<file path="src/rtl/decrypted_image_display.sv">
// decrypted_image_display: 640x480 VGA scan-out of a 160x120 RGB332 image held in a
// synchronous RAM. Each source pixel is replicated 2**SCALE_SHIFT times in both
// directions. The image is shown only while the decrypter reports done. A new
// display always starts on a frame boundary. Blanking starts at once when done drops.
module decrypted_image_display #(
  parameter int IMG_W       = 160,
  parameter int IMG_H       = 120,
  parameter int SCALE_SHIFT = 2
) (
  input  logic        clk,
  input  logic        reset,
  input  logic        pixel_en,
  input  logic        done,
  output logic [14:0] rd_addr,
  input  logic [7:0]  rd_data,
  output logic        hsync,
  output logic        vsync,
  output logic [2:0]  vga_r,
  output logic [2:0]  vga_g,
  output logic [1:0]  vga_b,
  output logic        frame_start,
  output logic        showing
);

  // Visible area is the source image scaled up; the totals and sync windows are fixed 640x480@60 timing.
  localparam logic [9:0]  H_VIS    = 10'(IMG_W << SCALE_SHIFT);
  localparam logic [9:0]  V_VIS    = 10'(IMG_H << SCALE_SHIFT);
  localparam logic [9:0]  H_LAST   = 10'd799;
  localparam logic [9:0]  V_LAST   = 10'd524;
  localparam logic [9:0]  HS_FIRST = 10'd656;
  localparam logic [9:0]  HS_LAST  = 10'd751;
  localparam logic [9:0]  VS_FIRST = 10'd490;
  localparam logic [9:0]  VS_LAST  = 10'd491;
  localparam logic [14:0] IMG_W_15 = 15'(IMG_W);

  localparam logic [1:0] ST_IDLE  = 2'd0;
  localparam logic [1:0] ST_ARMED = 2'd1;
  localparam logic [1:0] ST_SHOW  = 2'd2;

  logic [9:0]  hcount_q, hcount_d;
  logic [9:0]  vcount_q, vcount_d;
  logic [1:0]  state_q, state_d;
  logic [14:0] rd_addr_q, rd_addr_d;
  logic        pix_vis_q, pix_vis_d;
  logic        hs_early_q, hs_early_d;
  logic        vs_early_q, vs_early_d;
  logic        hsync_q, hsync_d;
  logic        vsync_q, vsync_d;
  logic [7:0]  rgb_q, rgb_d;
  logic        frame_start_q, frame_start_d;
  logic        showing_q, showing_d;

  logic        visible;
  logic        in_show;
  logic        at_frame_end;
  logic [14:0] row_idx;
  logic [14:0] col_idx;
  logic [14:0] addr_calc;

  // Decode of the current scan position and the RAM address of the source pixel under it.
  always_comb begin
    visible      = (hcount_q < H_VIS) && (vcount_q < V_VIS);
    in_show      = (state_q == ST_SHOW);
    at_frame_end = (hcount_q == H_LAST) && (vcount_q == V_LAST);
    row_idx      = 15'(vcount_q >> SCALE_SHIFT);
    col_idx      = 15'(hcount_q >> SCALE_SHIFT);
    addr_calc    = row_idx * IMG_W_15 + col_idx;
  end

  // Scan counters run in every state; they step only on pixel ticks. frame_start marks the wrap to (0,0).
  always_comb begin
    hcount_d      = hcount_q;
    vcount_d      = vcount_q;
    frame_start_d = 1'b0;
    if (pixel_en) begin
      frame_start_d = at_frame_end;
      if (hcount_q == H_LAST) begin
        hcount_d = 10'd0;
        vcount_d = (vcount_q == V_LAST) ? 10'd0 : vcount_q + 10'd1;
      end else begin
        hcount_d = hcount_q + 10'd1;
      end
    end
  end

  // Display control: arm on done, start showing only at a frame boundary, drop out as soon as done falls.
  always_comb begin
    state_d = state_q;
    case (state_q)
      ST_IDLE:  if (done) state_d = ST_ARMED;
      ST_ARMED: begin
        if (!done) state_d = ST_IDLE;
        else if (frame_start_q) state_d = ST_SHOW;
      end
      ST_SHOW:  if (!done) state_d = ST_IDLE;
      default:  state_d = ST_IDLE;
    endcase
    showing_d = (state_d == ST_SHOW);
  end

  // Two-stage pixel pipeline: tick N issues the RAM read and early sync; tick N+1 emits RGB with the matching sync.
  always_comb begin
    rd_addr_d  = rd_addr_q;
    pix_vis_d  = pix_vis_q;
    hs_early_d = hs_early_q;
    vs_early_d = vs_early_q;
    hsync_d    = hsync_q;
    vsync_d    = vsync_q;
    rgb_d      = rgb_q;
    if (pixel_en) begin
      pix_vis_d  = visible && in_show;
      rd_addr_d  = (visible && in_show) ? addr_calc : 15'd0;
      hs_early_d = !((hcount_q >= HS_FIRST) && (hcount_q <= HS_LAST));
      vs_early_d = !((vcount_q >= VS_FIRST) && (vcount_q <= VS_LAST));
      hsync_d    = hs_early_q;
      vsync_d    = vs_early_q;
      rgb_d      = (pix_vis_q && in_show) ? rd_data : 8'd0;
    end
  end

  // All state and outputs are registered; reset puts the display into a blank, idle, sync-inactive condition.
  always_ff @(posedge clk or posedge reset) begin
    if (reset) begin
      hcount_q      <= 10'd0;
      vcount_q      <= 10'd0;
      state_q       <= ST_IDLE;
      rd_addr_q     <= 15'd0;
      pix_vis_q     <= 1'b0;
      hs_early_q    <= 1'b1;
      vs_early_q    <= 1'b1;
      hsync_q       <= 1'b1;
      vsync_q       <= 1'b1;
      rgb_q         <= 8'd0;
      frame_start_q <= 1'b0;
      showing_q     <= 1'b0;
    end else begin
      hcount_q      <= hcount_d;
      vcount_q      <= vcount_d;
      state_q       <= state_d;
      rd_addr_q     <= rd_addr_d;
      pix_vis_q     <= pix_vis_d;
      hs_early_q    <= hs_early_d;
      vs_early_q    <= vs_early_d;
      hsync_q       <= hsync_d;
      vsync_q       <= vsync_d;
      rgb_q         <= rgb_d;
      frame_start_q <= frame_start_d;
      showing_q     <= showing_d;
    end
  end

  assign rd_addr     = rd_addr_q;
  assign hsync       = hsync_q;
  assign vsync       = vsync_q;
  assign vga_r       = rgb_q[7:5];
  assign vga_g       = rgb_q[4:2];
  assign vga_b       = rgb_q[1:0];
  assign frame_start = frame_start_q;
  assign showing     = showing_q;

endmodule

</file>
<file path="config.mk">
export PLATFORM = ihp-sg13g2
export DESIGN_NAME = decrypted_image_display
export DESIGN_NICKNAME = d
export VERILOG_FILES = /design/src/rtl/decrypted_image_display.sv
export SDC_FILE = /design/constraint.sdc
export NUM_CORES = 1
export LEC_CHECK = 0
export BUFFER_PORTS_ARGS = -buffer_cell sg13g2_buf_2
export CORE_MARGIN = 20
export CORE_UTILIZATION = 55
export CTS_CLUSTER_SIZE = 5
export DETAILED_ROUTE_END_ITERATION = 10
export GPL_TIMING_DRIVEN = 0
export PLACE_DENSITY = 0.88
export SLEW_MARGIN = 20
export SYNTH_ARGS = -nofsm -noshare
export SYNTH_HDL_FRONTEND = slang
export SYNTH_SLANG_ARGS = --single-unit
</file>
<file path="constraint.sdc">
create_clock -name clk -period 3.2 [get_ports clk]
set_input_delay 0.16 -clock clk [delete_from_list [all_inputs] [get_ports clk]]
set_output_delay 0.16 -clock clk [all_outputs]
set_load 0.1 [all_outputs]
</file>
; Yosys cells after proc, flatten, opt, wreduce, memory -nomap -nowiden
; Cells that the tools add are included.
[totals]
ff_bits = 52
input_bits = 12
out_inout_bits = 27
elab_cells = 47
[classes]
add_sub_neg = 3
multipliers = 1
n_lt_le_gt_ge = 6
n_eq_ne = 5
mux = 10
reduce_logical = 10
[ops]
columns = op, count
row1 = $add 10x1->10 const B, 2
row2 = $eq 10x10->1 const B, 2
row3 = $mux 10, 2
row4 = $add 15x8->15, 1
row5 = $mux 15, 1
row6 = $ge 10x10->1 const B, 1
row7 = $ge 10x9->1 const B, 1
row8 = $le 10x10->1 const B, 1
row9 = $le 10x9->1 const B, 1
row10 = $lt 10x10->1 const B, 1
row11 = $lt 10x9->1 const B, 1
row12 = $mul 8x3->10 const B, 1
row13 = $mux 2, 4
row14 = $mux 8, 1
row15 = $logic_and 1x1->1, 6
row16 = $pmux 2 s3, 1
row17 = $eq 2x2->1 const B, 2
row18 = $eq 2x1->1 const B, 1
row19 = $logic_not 1->1, 2
row20 = $logic_not 2->1, 1
row21 = $reduce_and 2->1, 1
row22 = $mux 1, 1

; Longest topological paths before layout
; Gate-level depths: netlist of the first run.
[depth]
depth_word = 4
ltp_mapped = 9
ltp_nobuf = 7

; Least setup slack after synthesis of the first run
; Ideal clock, no wire load.
[synth_path]
path_type = flip-flop to flip-flop
startpoint = register showing (netlist name)
endpoint = register rd_addr_q[10], in the netlist rd_addr[10]
setup_time_ns = 0.128
arrival_time_ns = 1.246
t_required_ns = 3.072
setup_slack_ns = 1.826
path_stages_with_launch = 6
n_path_buf = 1
period_less_slack_ns = 1.374
cell_sequence = dfrbpq_1 nor2b_1 and4_1 nand2_1 buf_1 o21ai_1
[synth_lines]
columns = item, line_no
row1 = to (signal assigned), 140  ; rd_addr_q <= rd_addr_d;
row2 = to (decl), 43  ; logic [14:0] rd_addr_q, rd_addr_d;

; Worst setup path in the final report of the first run
[layout_path]
startpoint = register vcount_q[4]
endpoint = register frame_start_q, in the netlist frame_start
[layout_via]
elab_chain_len = 3
[layout_lines]
columns = item, line_no
row1 = from (decl), 41  ; logic [9:0] vcount_q, vcount_d;
row2 = from (signal assigned), 138  ; vcount_q <= vcount_d;
row3 = $eq 10x10->1, 64  ; at_frame_end = (hcount_q == H_LAST) && (vcount_q == V_LAST);
row4 = $logic_and 1x1->1, 64
row5 = $mux 1, 75  ; if (pixel_en) begin
row6 = named net frame_start_d, 50  ; logic frame_start_q, frame_start_d;
row7 = to (signal assigned), 147  ; frame_start_q <= frame_start_d;
row8 = to (decl), 50
; The timed path passes the listed nets, and every way through them passes these cells.
; A chain may end at the register's enable or synchronous reset.

==> flow_metrics.tcl, run 1 <==
set metrics [dict create \
    fin_nets 415 \
    wl_um 9870 \
    clockRootBuffer "buf_4" \
    antenna_left 0 \
    cts.sinks 51 \
    rsz0062_at_grt "false" \
    cp_slowest_cell "nor4_1" \
    dpl.hpwl_um 7850 \
    viasPerCell 6.33 \
    crit_chain "buf_2 -> buf_1 -> buf_1 -> buf_1 -> nor4_1 -> nand4_1 -> nor4_1" \
    nFillCells 431 \
    p_per_area_nw_per_um2 214 \
    power_leakage_nw 211 \
    wl_metal2_um 5210 \
    crit_top_cell "buf_1" \
    antenna_found_initial 0 \
    reg2reg_depth 7 \
    cts_buffers 9 \
    whs_endpoint "showing" \
    wl_metal4_um 546 \
    holdWs_ns 0.0863 \
    htree_levels 3 \
    synth_cell_types 30 \
    crit_path_end_kind "flop" \
    gp_congestion 0.512 \
    netlist_instances 328 \
    avgSynthCellArea_um2 15.7 \
    rr_endpoint "frame_start" \
    synth-main-ff-cell "dfrbpq_1" \
    grt_pass1_wl_um 15900 \
    ys_seq_area_frac 0.484 \
    maxSlewViolCount 0 \
    p_sw_w 0.000206 \
    use_metal4 0 \
    finalHoldViolCount 0 \
    fin_crit_ns 1.86 \
    pre_cts_ws_ns 1.39 \
    cts.hold.buffers_added 0 \
    fmax_mhz 537 \
    syn_nets 340 \
    io_pins 39 \
    finClkSkew_ns 0.00506 \
    drive_above_1_share 0.150 \
    busiest_layer "Metal2" \
    seq_power_share 0.746 \
    cts_tree "built" \
    syn_area_um2 5160 \
    path_class "flop to flop" \
    final_cell_mix "dfrbpq_1, buf_2, buf_1, nand2_1, o21ai_1" \
    status "completed" \
    vias 2568 \
    crit_family "simple AND/OR/NAND/NOR gates" \
    first_global_vias 2459 \
    die_h_um 137 \
    area.sequential_um2 2500 \
    rrSetupSlack_ns 1.34 \
    die_area_um2 18700 \
    pwr-share-comb 0.055 \
    syn2layout_area_growth_pct 13.4 \
    p_int_w 0.00105 \
    period_share 0.582 \
    core-area_um2 8750 \
    die_w_um 137 \
    max-clock-path-buffers 2 \
    routed-wl-metal3_um 4070 \
    worst_slack_ns 1.34 \
    required_ns 3.16 \
    hp-start "done" \
    worstMarginPinSlew_ns 0.549 \
    grt_overflow 0 \
    r2r_start "vcount_q[4]" \
    track_usage 0.0738 \
    multi_input_area_um2 2320 \
    drv_fanout 0 \
    setup_viol 0 \
    ys.warnings.count 1 \
    max_stage_delay_ns 0.46 \
    clkTransAtPathRegs_ns 0.05 \
    rows 24 \
    crit_buf_inv 4 \
    slew_headroom 0.781 \
    drt_iter0_drc 152 \
    hold_class "primary input to flop" \
    final.setup.tns_ns 0 \
    yosys_register_bits 51 \
    cp-start-kind "flop" \
    initial_core_util 0.590 \
    grtUsagemetal3 0.104 \
    clkPwrFrac 0.199 \
    cts_setup_buffers 0 \
    wl_per_cell_um 24.3 \
    arrival_ns 1.82 \
    numPortBuffers 37 \
    post_cts_resized 0 \
    layout_commonest_cell "dfrbpq_1" \
    first_pass_iters 4 \
    drv_cap 0 \
    final_util 0.669 \
    switching_share 0.164 \
    tap_cells 0 \
    grt_max_degree 9 \
    cp_max_fo 8 \
    vdd_drop_max_mv 1.98 \
    route.detailed.drc 0 \
    hold_depth 3 \
    n_antenna_cell 0 \
    clock_latency_ns 0.23 \
    metal2_usage 0.204 \
]
## cell type report
class,instances,share of cell area
Timing Repair Buffer,64,0.0908
Clock buffer,9,0.0223
Inverter,26,0.0242
Buffer,21,0.0350
Multi-Input combinational cell,230,0.396
Sequential cell,51,0.427
Clock inverter,5,0.00465
## sequential cells by signal, indices dropped and copies added, names as in the netlist
name         cells
rd_addr         15
hcount_q        10
vcount_q        10
rgb_q            8
frame_start      1
hs_early_q       1
hsync            1
pix_vis_q        1
showing          1
state_q          1
vs_early_q       1
vsync            1
## Yosys cell counts (2+ instances only)
library cell  count  area, um^2
nor2b_1           7        63.5
nand2b_1          4        36.3
nor2_1           19         138
or2_1             6        54.4
nor4_1            5        54.4
xor2_1            9         131
nand4_1           5        54.4
inv_1            26         142
nor3_1            7        63.5
mux2_1            2        36.3
xnor2_1          25         363
buf_8             2        47.2
a221oi_1          3        43.5
a21oi_1          15         136
dfrbpq_1         51        2500
o21ai_1          32         290
buf_1             8        58.1
a21o_1            6        76.2
nand3_1          21         191
and4_1            3        43.5
and3_1            3        38.1
buf_2            11        99.8
and2_1            8        72.6
a22oi_1          11         119
nand2_1          34         247
## power groups by stage
| stage | Clock (W) | Combinational (W) | Sequential [W] |
|---|---|---|---|
| global route | 0.000278 | 0.0000776 | 0.000938 |
| global placement | 0 | 0.0000629 | 0.000948 |
| CTS | 0.000256 | 0.0000694 | 0.000935 |
| finish | 0.000250 | 0.0000690 | 0.000936 |
| detailed placement | 0 | 0.0000690 | 0.000948 |
| floorplan | 0 | 0.0000522 | 0.000940 |
## logic make-up after synthesis
group,after synthesis,synth area share
AOI/OAI and AO/OA,67,0.129
xor gates and xnor gates,34,0.0956
and+or+nand+nor,127,0.218
DFF,51,0.484
muxes,2,0.00703
buffers and inverters,47,0.0671
## routing by layer
layer | vias up | share of wire
Metal5 | - | 0.0041
Metal4 | 4 | 0.055
Metal3 | 94 | 0.41
Metal2 | 1168 | 0.53
Metal1 | 1302 | -
## worst max-delay path by stage
stage / cells after the start / slack, ns / end / startpoint
after CTS: 7 / 1.38 / frame_start / vcount_q[4]
after global routing: 8 / 1.22 / vcount_q[3] / vcount_q[4]
after global placement: 2 / 1.58 / hcount_q[7] / reset
after floorplan: 5 / 1.83 / rd_addr[10] / showing
after detailed placement: 7 / 1.39 / frame_start / vcount_q[4]
final: 7 / 1.34 / frame_start / vcount_q[4]
## tightest hold or removal path, stage by stage
cell and delay (ns):
buf_2 0.06, o21ai_1 0.04, inv_1 0.03
## per-stage QoR
stage	instances	area, um^2	total power (W)
2_1_floorplan	328	5160	0.000993
3_3_place_gp	365	5500	0.00101
3_5_place_dp	392	5700	0.00102
4_1_cts	406	5850	0.00126
5_1_grt	406	5850	0.00129
6_report	406	5850	0.00125
Power figures use the tool's default switching activity.
==> run 2, diff against run 1 <==
--- a/config.mk
+++ b/config.mk
@@ -5,9 +5,10 @@
 export SDC_FILE = /design/constraint.sdc
 export NUM_CORES = 1
 export LEC_CHECK = 0
+export ABC_AREA = 1
 export BUFFER_PORTS_ARGS = -buffer_cell sg13g2_buf_2
 export CORE_MARGIN = 20
-export CORE_UTILIZATION = 55
+export CORE_UTILIZATION = 52
 export CTS_CLUSTER_SIZE = 5
 export DETAILED_ROUTE_END_ITERATION = 10
 export GPL_TIMING_DRIVEN = 0
==> constraint.sdc (replaced) <==
create_clock -name clk -period 1.7 [get_ports clk]
set_input_delay 0.085 -clock clk [delete_from_list [all_inputs] [get_ports clk]]
set_output_delay 0.085 -clock clk [all_outputs]
set_load 0.1 [all_outputs]
==> run 2 against run 1 <==
Compared with the run above: the flow now finishes with violations (negative setup slack); largest power group unchanged; utilization is 2.4 points lower; worst setup slack worse by 1.4 ns; sequential power up 90%; non-clock buffer count shrank 5; final area shrank 4.0%; critical endpoint is now hcount_q[1]; clock skew grew 0.0054 ns.
==> flow_metrics.tcl, run 2 <==
set metrics [dict create \
    wl_um 9590 \
    synth_top_area_cell "dfrbpq_1" \
    yosysMostFrequentCell "inv_1" \
    gp_congestion 0.453 \
    track_usage 0.0667 \
    vdd_drop_max_mv 4.98 \
    crit_top_cell "buf_1" \
    crit_buf_inv 16 \
    yosys.area_share.simple 0.241 \
    crit_path_end_kind "flop" \
    netlist_instances 319 \
    slew_headroom 0.882 \
    viasPerCell 5.99 \
    worstMarginPinSlew_ns 0.296 \
    nFillCells 426 \
    yosys_register_bits 51 \
    pre_cts_ws_ns 0.0796 \
    max_stage_delay_ns 0.25 \
    synth-compound-area-share 0.0809 \
    initial_core_util 0.556 \
    synthXorXnorAreaFrac 0.0779 \
    fin_crit_ns 1.73 \
    synthTopCellsByArea "dfrbpq_1, nand2_1, xnor2_1" \
    clock_latency_ns 0.24 \
    first_global_vias 2148 \
    tap_cells 0 \
    period_share 1.02 \
    cts.sinks 51 \
    synth_top_area_frac 0.516 \
    routed.top_layer "Metal5" \
    power_leakage_nw 225 \
    drv_fanout 0 \
    cp-start-kind "flop" \
    crit_family "buffers and inverters" \
    io_pins 39 \
    grt_pass1_wl_um 13500 \
    clkPwrFrac 0.193 \
    rows 24 \
    switching_share 0.178 \
    grt_max_degree 9 \
    htree_levels 3 \
    wl_metal4_um 577 \
    final_cell_mix "inv_1, dfrbpq_1, nand2_1, buf_2, buf_1" \
    dpl.hpwl_um 6950 \
    avgSynthCellArea_um2 15.2 \
    syn_nets 331 \
    finalHoldViolCount 0 \
    core-area_um2 8710 \
    drv_cap 0 \
    pwr-share-comb 0.085 \
    maxSlewViolCount 0 \
    drive_above_1_share 0.178 \
    required_ns 1.82 \
    worst_slack_ns -0.0327 \
    wl_metal2_um 5260 \
    ys_seq_area_frac 0.516 \
    seq_power_share 0.722 \
    p_per_area_nw_per_um2 438 \
    synth_comb_area_leader "simple AND/OR/NAND/NOR gates" \
    largest_reg_flops 15 \
    p_int_w 0.00202 \
    synthMuxAreaShare 0.00375 \
    numPortBuffers 38 \
    clockRootBuffer "buf_4" \
    route.detailed.drc 0 \
    fin_total_pwr_w 0.00246 \
    path_class "flop to flop" \
    ys.warnings.count 1 \
    n_antenna_cell 0 \
    synth-main-ff-cell "dfrbpq_1" \
    cts_buffers 9 \
    p_sw_w 0.000439 \
    vias 2427 \
    die_area_um2 18600 \
    status "finished with violations" \
    max-clock-path-buffers 2 \
    arrival_ns 1.86 \
    syn2layout_area_growth_pct 16.0 \
    die_h_um 137 \
    antenna_found_initial 0 \
    drt_iter0_drc 178 \
    fmax_mhz 577 \
    cts_tree "built" \
    clkTransAtPathRegs_ns 0.06 \
    fin_nets 414 \
    yosys-top-cells-count "inv_1, dfrbpq_1, nand2_1" \
    crit_chain "nand3_1 -> buf_1 -> buf_1 -> buf_1 -> buf_1 -> buf_1 -> buf_1 -> buf_1 -> buf_1 -> buf_1 -> buf_1 -> buf_1 -> buf_1 -> buf_1 -> buf_1 -> buf_1 -> buf_1 -> nor2b_1" \
    synth_cell_types 24 \
    cp_max_fo 3 \
    syn_area_um2 4840 \
    cp_slowest_cell "dfrbpq_1" \
    die_w_um 137 \
    first_pass_iters 4 \
    hold_class "primary input to flop" \
    finClkSkew_ns 0.0105 \
    setup_viol 1 \
    violations "negative setup slack" \
    antenna_left 0 \
    wl_per_cell_um 23.7 \
    grt_overflow 0 \
    routed-wl-metal3_um 3750 \
    rsz0062_at_grt "true" \
    layout_commonest_cell "inv_1" \
]
==> run 2: timing repair <==
| action | in CTS | in global routing |
|---|---|---|
| hold buffers | 0 | 1 |
| hold endpoints to repair | 0 | 1 |
| setup buffers | 0 | 17 |
| resized for setup | 0 | 4 |
| endpoints found under the setup margin | 0 | 5 |
==> run 2: worst paths after layout <==
path	from	endpoint	slack, ns	cells past startpoint
max	hcount_q[0]	hcount_q[1]	-0.03	18
min	rd_data[7]	rgb_q[7]	0.02	3
max reg2reg	hcount_q[0]	hcount_q[1]	-0.03	18
min reg2reg	showing	state_q[0]	0.27	1
max in group asynchronous	reset	rd_addr[7]	0.88	5
min in group asynchronous	reset	vcount_q[4]	0.39	4
==> run 2: kinds of logic after synthesis <==
family | after synthesis
xor+xnor | 26
simple gates | 136
flops | 51
buf+inv | 63
mux | 1
compound gates | 42
==> run 2: metrics by stage <==
| step | utilization | setup TNS (ns) | std cells | hold WS [ns] | cell area (um^2) |
|---|---|---|---|---|---|
| detailed placement | 0.609 | 0 | 373 | 0.252 | 5300 |
| global route | 0.645 | -0.176 | 405 | 0.00411 | 5620 |
| finish | 0.645 | -0.0327 | 405 | 0.0234 | 5620 |
| floorplan | - | 0 | 319 | 0.176 | 4840 |
| CTS | 0.627 | 0 | 387 | 0.00751 | 5460 |
| global placement | 0.596 | 0 | 357 | 0.246 | 5190 |
==> run 2: worst reg2reg max path, stage by stage (launching register included) <==
cell      delay [ns]
dfrbpq_1        0.25
nand3_1         0.19
buf_1           0.11
buf_1           0.06
buf_1           0.06
buf_1           0.06
buf_1           0.06
buf_1           0.06
buf_1           0.06
buf_1           0.07
buf_1           0.08
buf_1           0.07
buf_1           0.07
buf_1           0.07
buf_1           0.07
buf_1           0.06
buf_1           0.06
buf_1           0.07
nor2b_1         0.07
==> run 2: cell type report <==
type / instances / area, um^2 / area share
clock inverters: 5 / 27.2 / 0.00484
inverters: 55 / 299 / 0.0533
plain buffers: 8 / 90.7 / 0.0161
flip-flops and latches: 51 / 2500 / 0.445
repair buffers: 72 / 610 / 0.109
multi-input cells: 205 / 1960 / 0.349
clock buffers: 9 / 131 / 0.0233
==> run 2: power by group through the flow <==
| stage | clock network [W] | logic, W | registers [W] |
|---|---|---|---|
| floorplan | 0 | 0.000107 | 0.00178 |
| global placement | 0 | 0.000134 | 0.00179 |
| detailed placement | 0 | 0.000148 | 0.00179 |
| CTS | 0.000472 | 0.000149 | 0.00177 |
| global route | 0.000522 | 0.000231 | 0.00178 |
| finish | 0.000474 | 0.000209 | 0.00178 |
==> run 2: layer usage <==
metal   track usage  up-vias
Metal1            -     1214
Metal2        0.186     1103
Metal3       0.0906      108
Metal4      0.00231        2
Metal5            0        -
==> run 3, diff against run 2 <==
--- a/config.mk
+++ b/config.mk
@@ -13,7 +13,8 @@
 export DETAILED_ROUTE_END_ITERATION = 10
 export GPL_TIMING_DRIVEN = 0
 export PLACE_DENSITY = 0.88
-export SLEW_MARGIN = 20
+export RECOVER_POWER = 100
+export SLEW_MARGIN = 10
 export SYNTH_ARGS = -nofsm -noshare
 export SYNTH_HDL_FRONTEND = slang
 export SYNTH_SLANG_ARGS = --single-unit
==> run 3 against run 2 <==
Compared with the run above: the flow still finishes with violations (negative setup slack); global-route usage did not move; critical path depth unchanged; count of clock-buffer cells in the layout is the same; final cell count stayed put; sequential share of layout area rose by 0.42 points; first-iteration DRC count fell by 34%; worst hold slack worse by 0.0038 ns; register-to-register slack improved by 0.02 ns; maximum frequency up 1.5%; critical path type unchanged.
==> flow_metrics.tcl, run 3 (synthesis gave the netlist of run 2 again) <==
set metrics [dict create \
    die_h_um 137 \
    viasPerCell 5.93 \
    final_cell_mix "buf_1, inv_1, nand2_1, dfrbpq_1, o21ai_1" \
    finClkSkew_ns 0.0105 \
    first_pass_iters 4 \
    crit_path_end_kind "flop" \
    cts.sinks 51 \
    syn2layout_area_growth_pct 14.9 \
    first_global_vias 2148 \
    gp_congestion 0.453 \
    finalHoldViolCount 0 \
    fin_crit_ns 1.71 \
    whs_endpoint "rgb_q[7]" \
    wl_per_cell_um 23.4 \
    drive_above_1_share 0.109 \
    multi_input_area_um2 1960 \
    cts_buffers 9 \
    seq_power_share 0.721 \
    die_w_um 137 \
    layout_commonest_cell "buf_1" \
    core-area_um2 8710 \
    clockRootBuffer "buf_4" \
    route.detailed.drc 0 \
    p_int_w 0.00202 \
    antenna_left 0 \
    rows 24 \
    antenna_found_initial 0 \
    numPortBuffers 38 \
    largest_reg_flops 15 \
    hp-start "rd_data[7]" \
    worst_slack_ns -0.00791 \
    switching_share 0.178 \
    vdd_drop_max_mv 5.30 \
    rr_endpoint "hcount_q[1]" \
    holdWs_ns 0.0196 \
    r2r_start "hcount_q[0]" \
    drv_cap 0 \
    pwr-share-comb 0.085 \
    rrSetupSlack_ns -0.008 \
    cp-start-kind "flop" \
    period_share 1.00 \
    setup_viol 1 \
    n_antenna_cell 0 \
    hold_depth 3 \
    grt_pass1_wl_um 13500 \
    clkTransAtPathRegs_ns 0.06 \
    vias 2402 \
    place_inst 373 \
    fin_nets 414 \
    drt_iter0_drc 118 \
    die_area_um2 18600 \
    maxSlewViolCount 0 \
    pre_cts_ws_ns 0.0796 \
    instances_no_fill 405 \
    worstMarginPinSlew_ns 0.444 \
    cp_max_fo 3 \
    reg2reg_depth 18 \
    clock_latency_ns 0.24 \
    track_usage 0.0667 \
    violations "negative setup slack" \
    fin_area_um2 5560 \
    p_sw_w 0.000439 \
    wl_um 9480 \
    io_pins 39 \
    path_class "flop to flop" \
    tap_cells 0 \
    place_area_um2 5300 \
    status "finished with violations" \
    power_leakage_nw 223 \
    final.setup.tns_ns -0.00791 \
    p_per_area_nw_per_um2 442 \
    arrival_ns 1.83 \
    slew_headroom 0.823 \
    required_ns 1.83 \
    dpl.hpwl_um 6950 \
    fmax_mhz 586 \
    rsz0062_at_grt "true" \
    area.sequential_um2 2500 \
    nFillCells 449 \
    grt_max_degree 9 \
    grt_overflow 0 \
    clkPwrFrac 0.193 \
    hold_class "primary input to flop" \
    max-clock-path-buffers 2 \
    cts_tree "built" \
    drv_fanout 0 \
    initial_core_util 0.556 \
    htree_levels 3 \
]
[run 3: changes by cell type in the layout (fill, tap and decap cells not counted)]
cell / before / now
nand2_2: 11 / 10
buf_2: 39 / 12
nand2_1: 50 / 51
buf_1: 37 / 64
[run 3: worst max path at each step]
stage,from,to,cells past startpoint
CTS,vcount_q[3],rd_addr[14],14
finish,hcount_q[0],hcount_q[1],18
global route,hcount_q[0],hcount_q[1],18
detailed placement,vcount_q[3],rd_addr[14],14
global placement,reset,vcount_q[8],2
floorplan,showing,rd_addr[10],8
[run 3: through the flow]
stage / power (W) / util
after CTS: 0.00239 / 0.627
final: 0.00246 / 0.639
after global routing: 0.00253 / 0.639
after detailed placement: 0.00194 / 0.609
after floorplan: 0.00189 / -
after global placement: 0.00192 / 0.596
[run 3: layout make-up]
type	instances	share of cell area
Sequential cell	51	0.449
Multi-Input combinational cell	205	0.352
Timing Repair Buffer	72	0.101
Inverter	55	0.0538
Clock buffer	9	0.0235
Buffer	8	0.0163
Clock inverter	5	0.00489
[run 3: what timing repair did]
action / CTS / global route
hold buffers: 0 / 1
endpoints found under the hold margin: 0 / 1
resized for setup: 0 / 4
setup endpoints to repair: 0 / 5
setup buffers: 0 / 17
[run 3: per-layer routing]
metal | up-vias | part of all wire | routed length [um] | global-route usage
Metal4 | 0 | 0.061 | 580 | 0.00231
Metal1 | 1215 | - | - | -
Metal3 | 84 | 0.39 | 3720 | 0.0906
Metal2 | 1103 | 0.55 | 5180 | 0.186
Metal5 | - | 0 | 0 | 0
[run 3: power groups by stage]
stage	registers, W	logic, W	clock network, W
2_1_floorplan	0.00178	0.000107	0
5_1_grt	0.00178	0.000231	0.000522
6_report	0.00177	0.000210	0.000476
3_5_place_dp	0.00179	0.000148	0
4_1_cts	0.00177	0.000149	0.000472
3_3_place_gp	0.00179	0.000134	0
[run 3: critical path: stages (launching register included)]
cell and delay, ns:
dfrbpq_1 0.23, nand3_1 0.19, buf_1 0.11, buf_1 0.06, buf_1 0.06, buf_1 0.06
buf_1 0.06, buf_1 0.06, buf_1 0.06, buf_1 0.08, buf_1 0.08, buf_1 0.07
buf_1 0.07, buf_1 0.07, buf_1 0.06, buf_1 0.06, buf_1 0.06, buf_1 0.07
nor2b_1 0.06
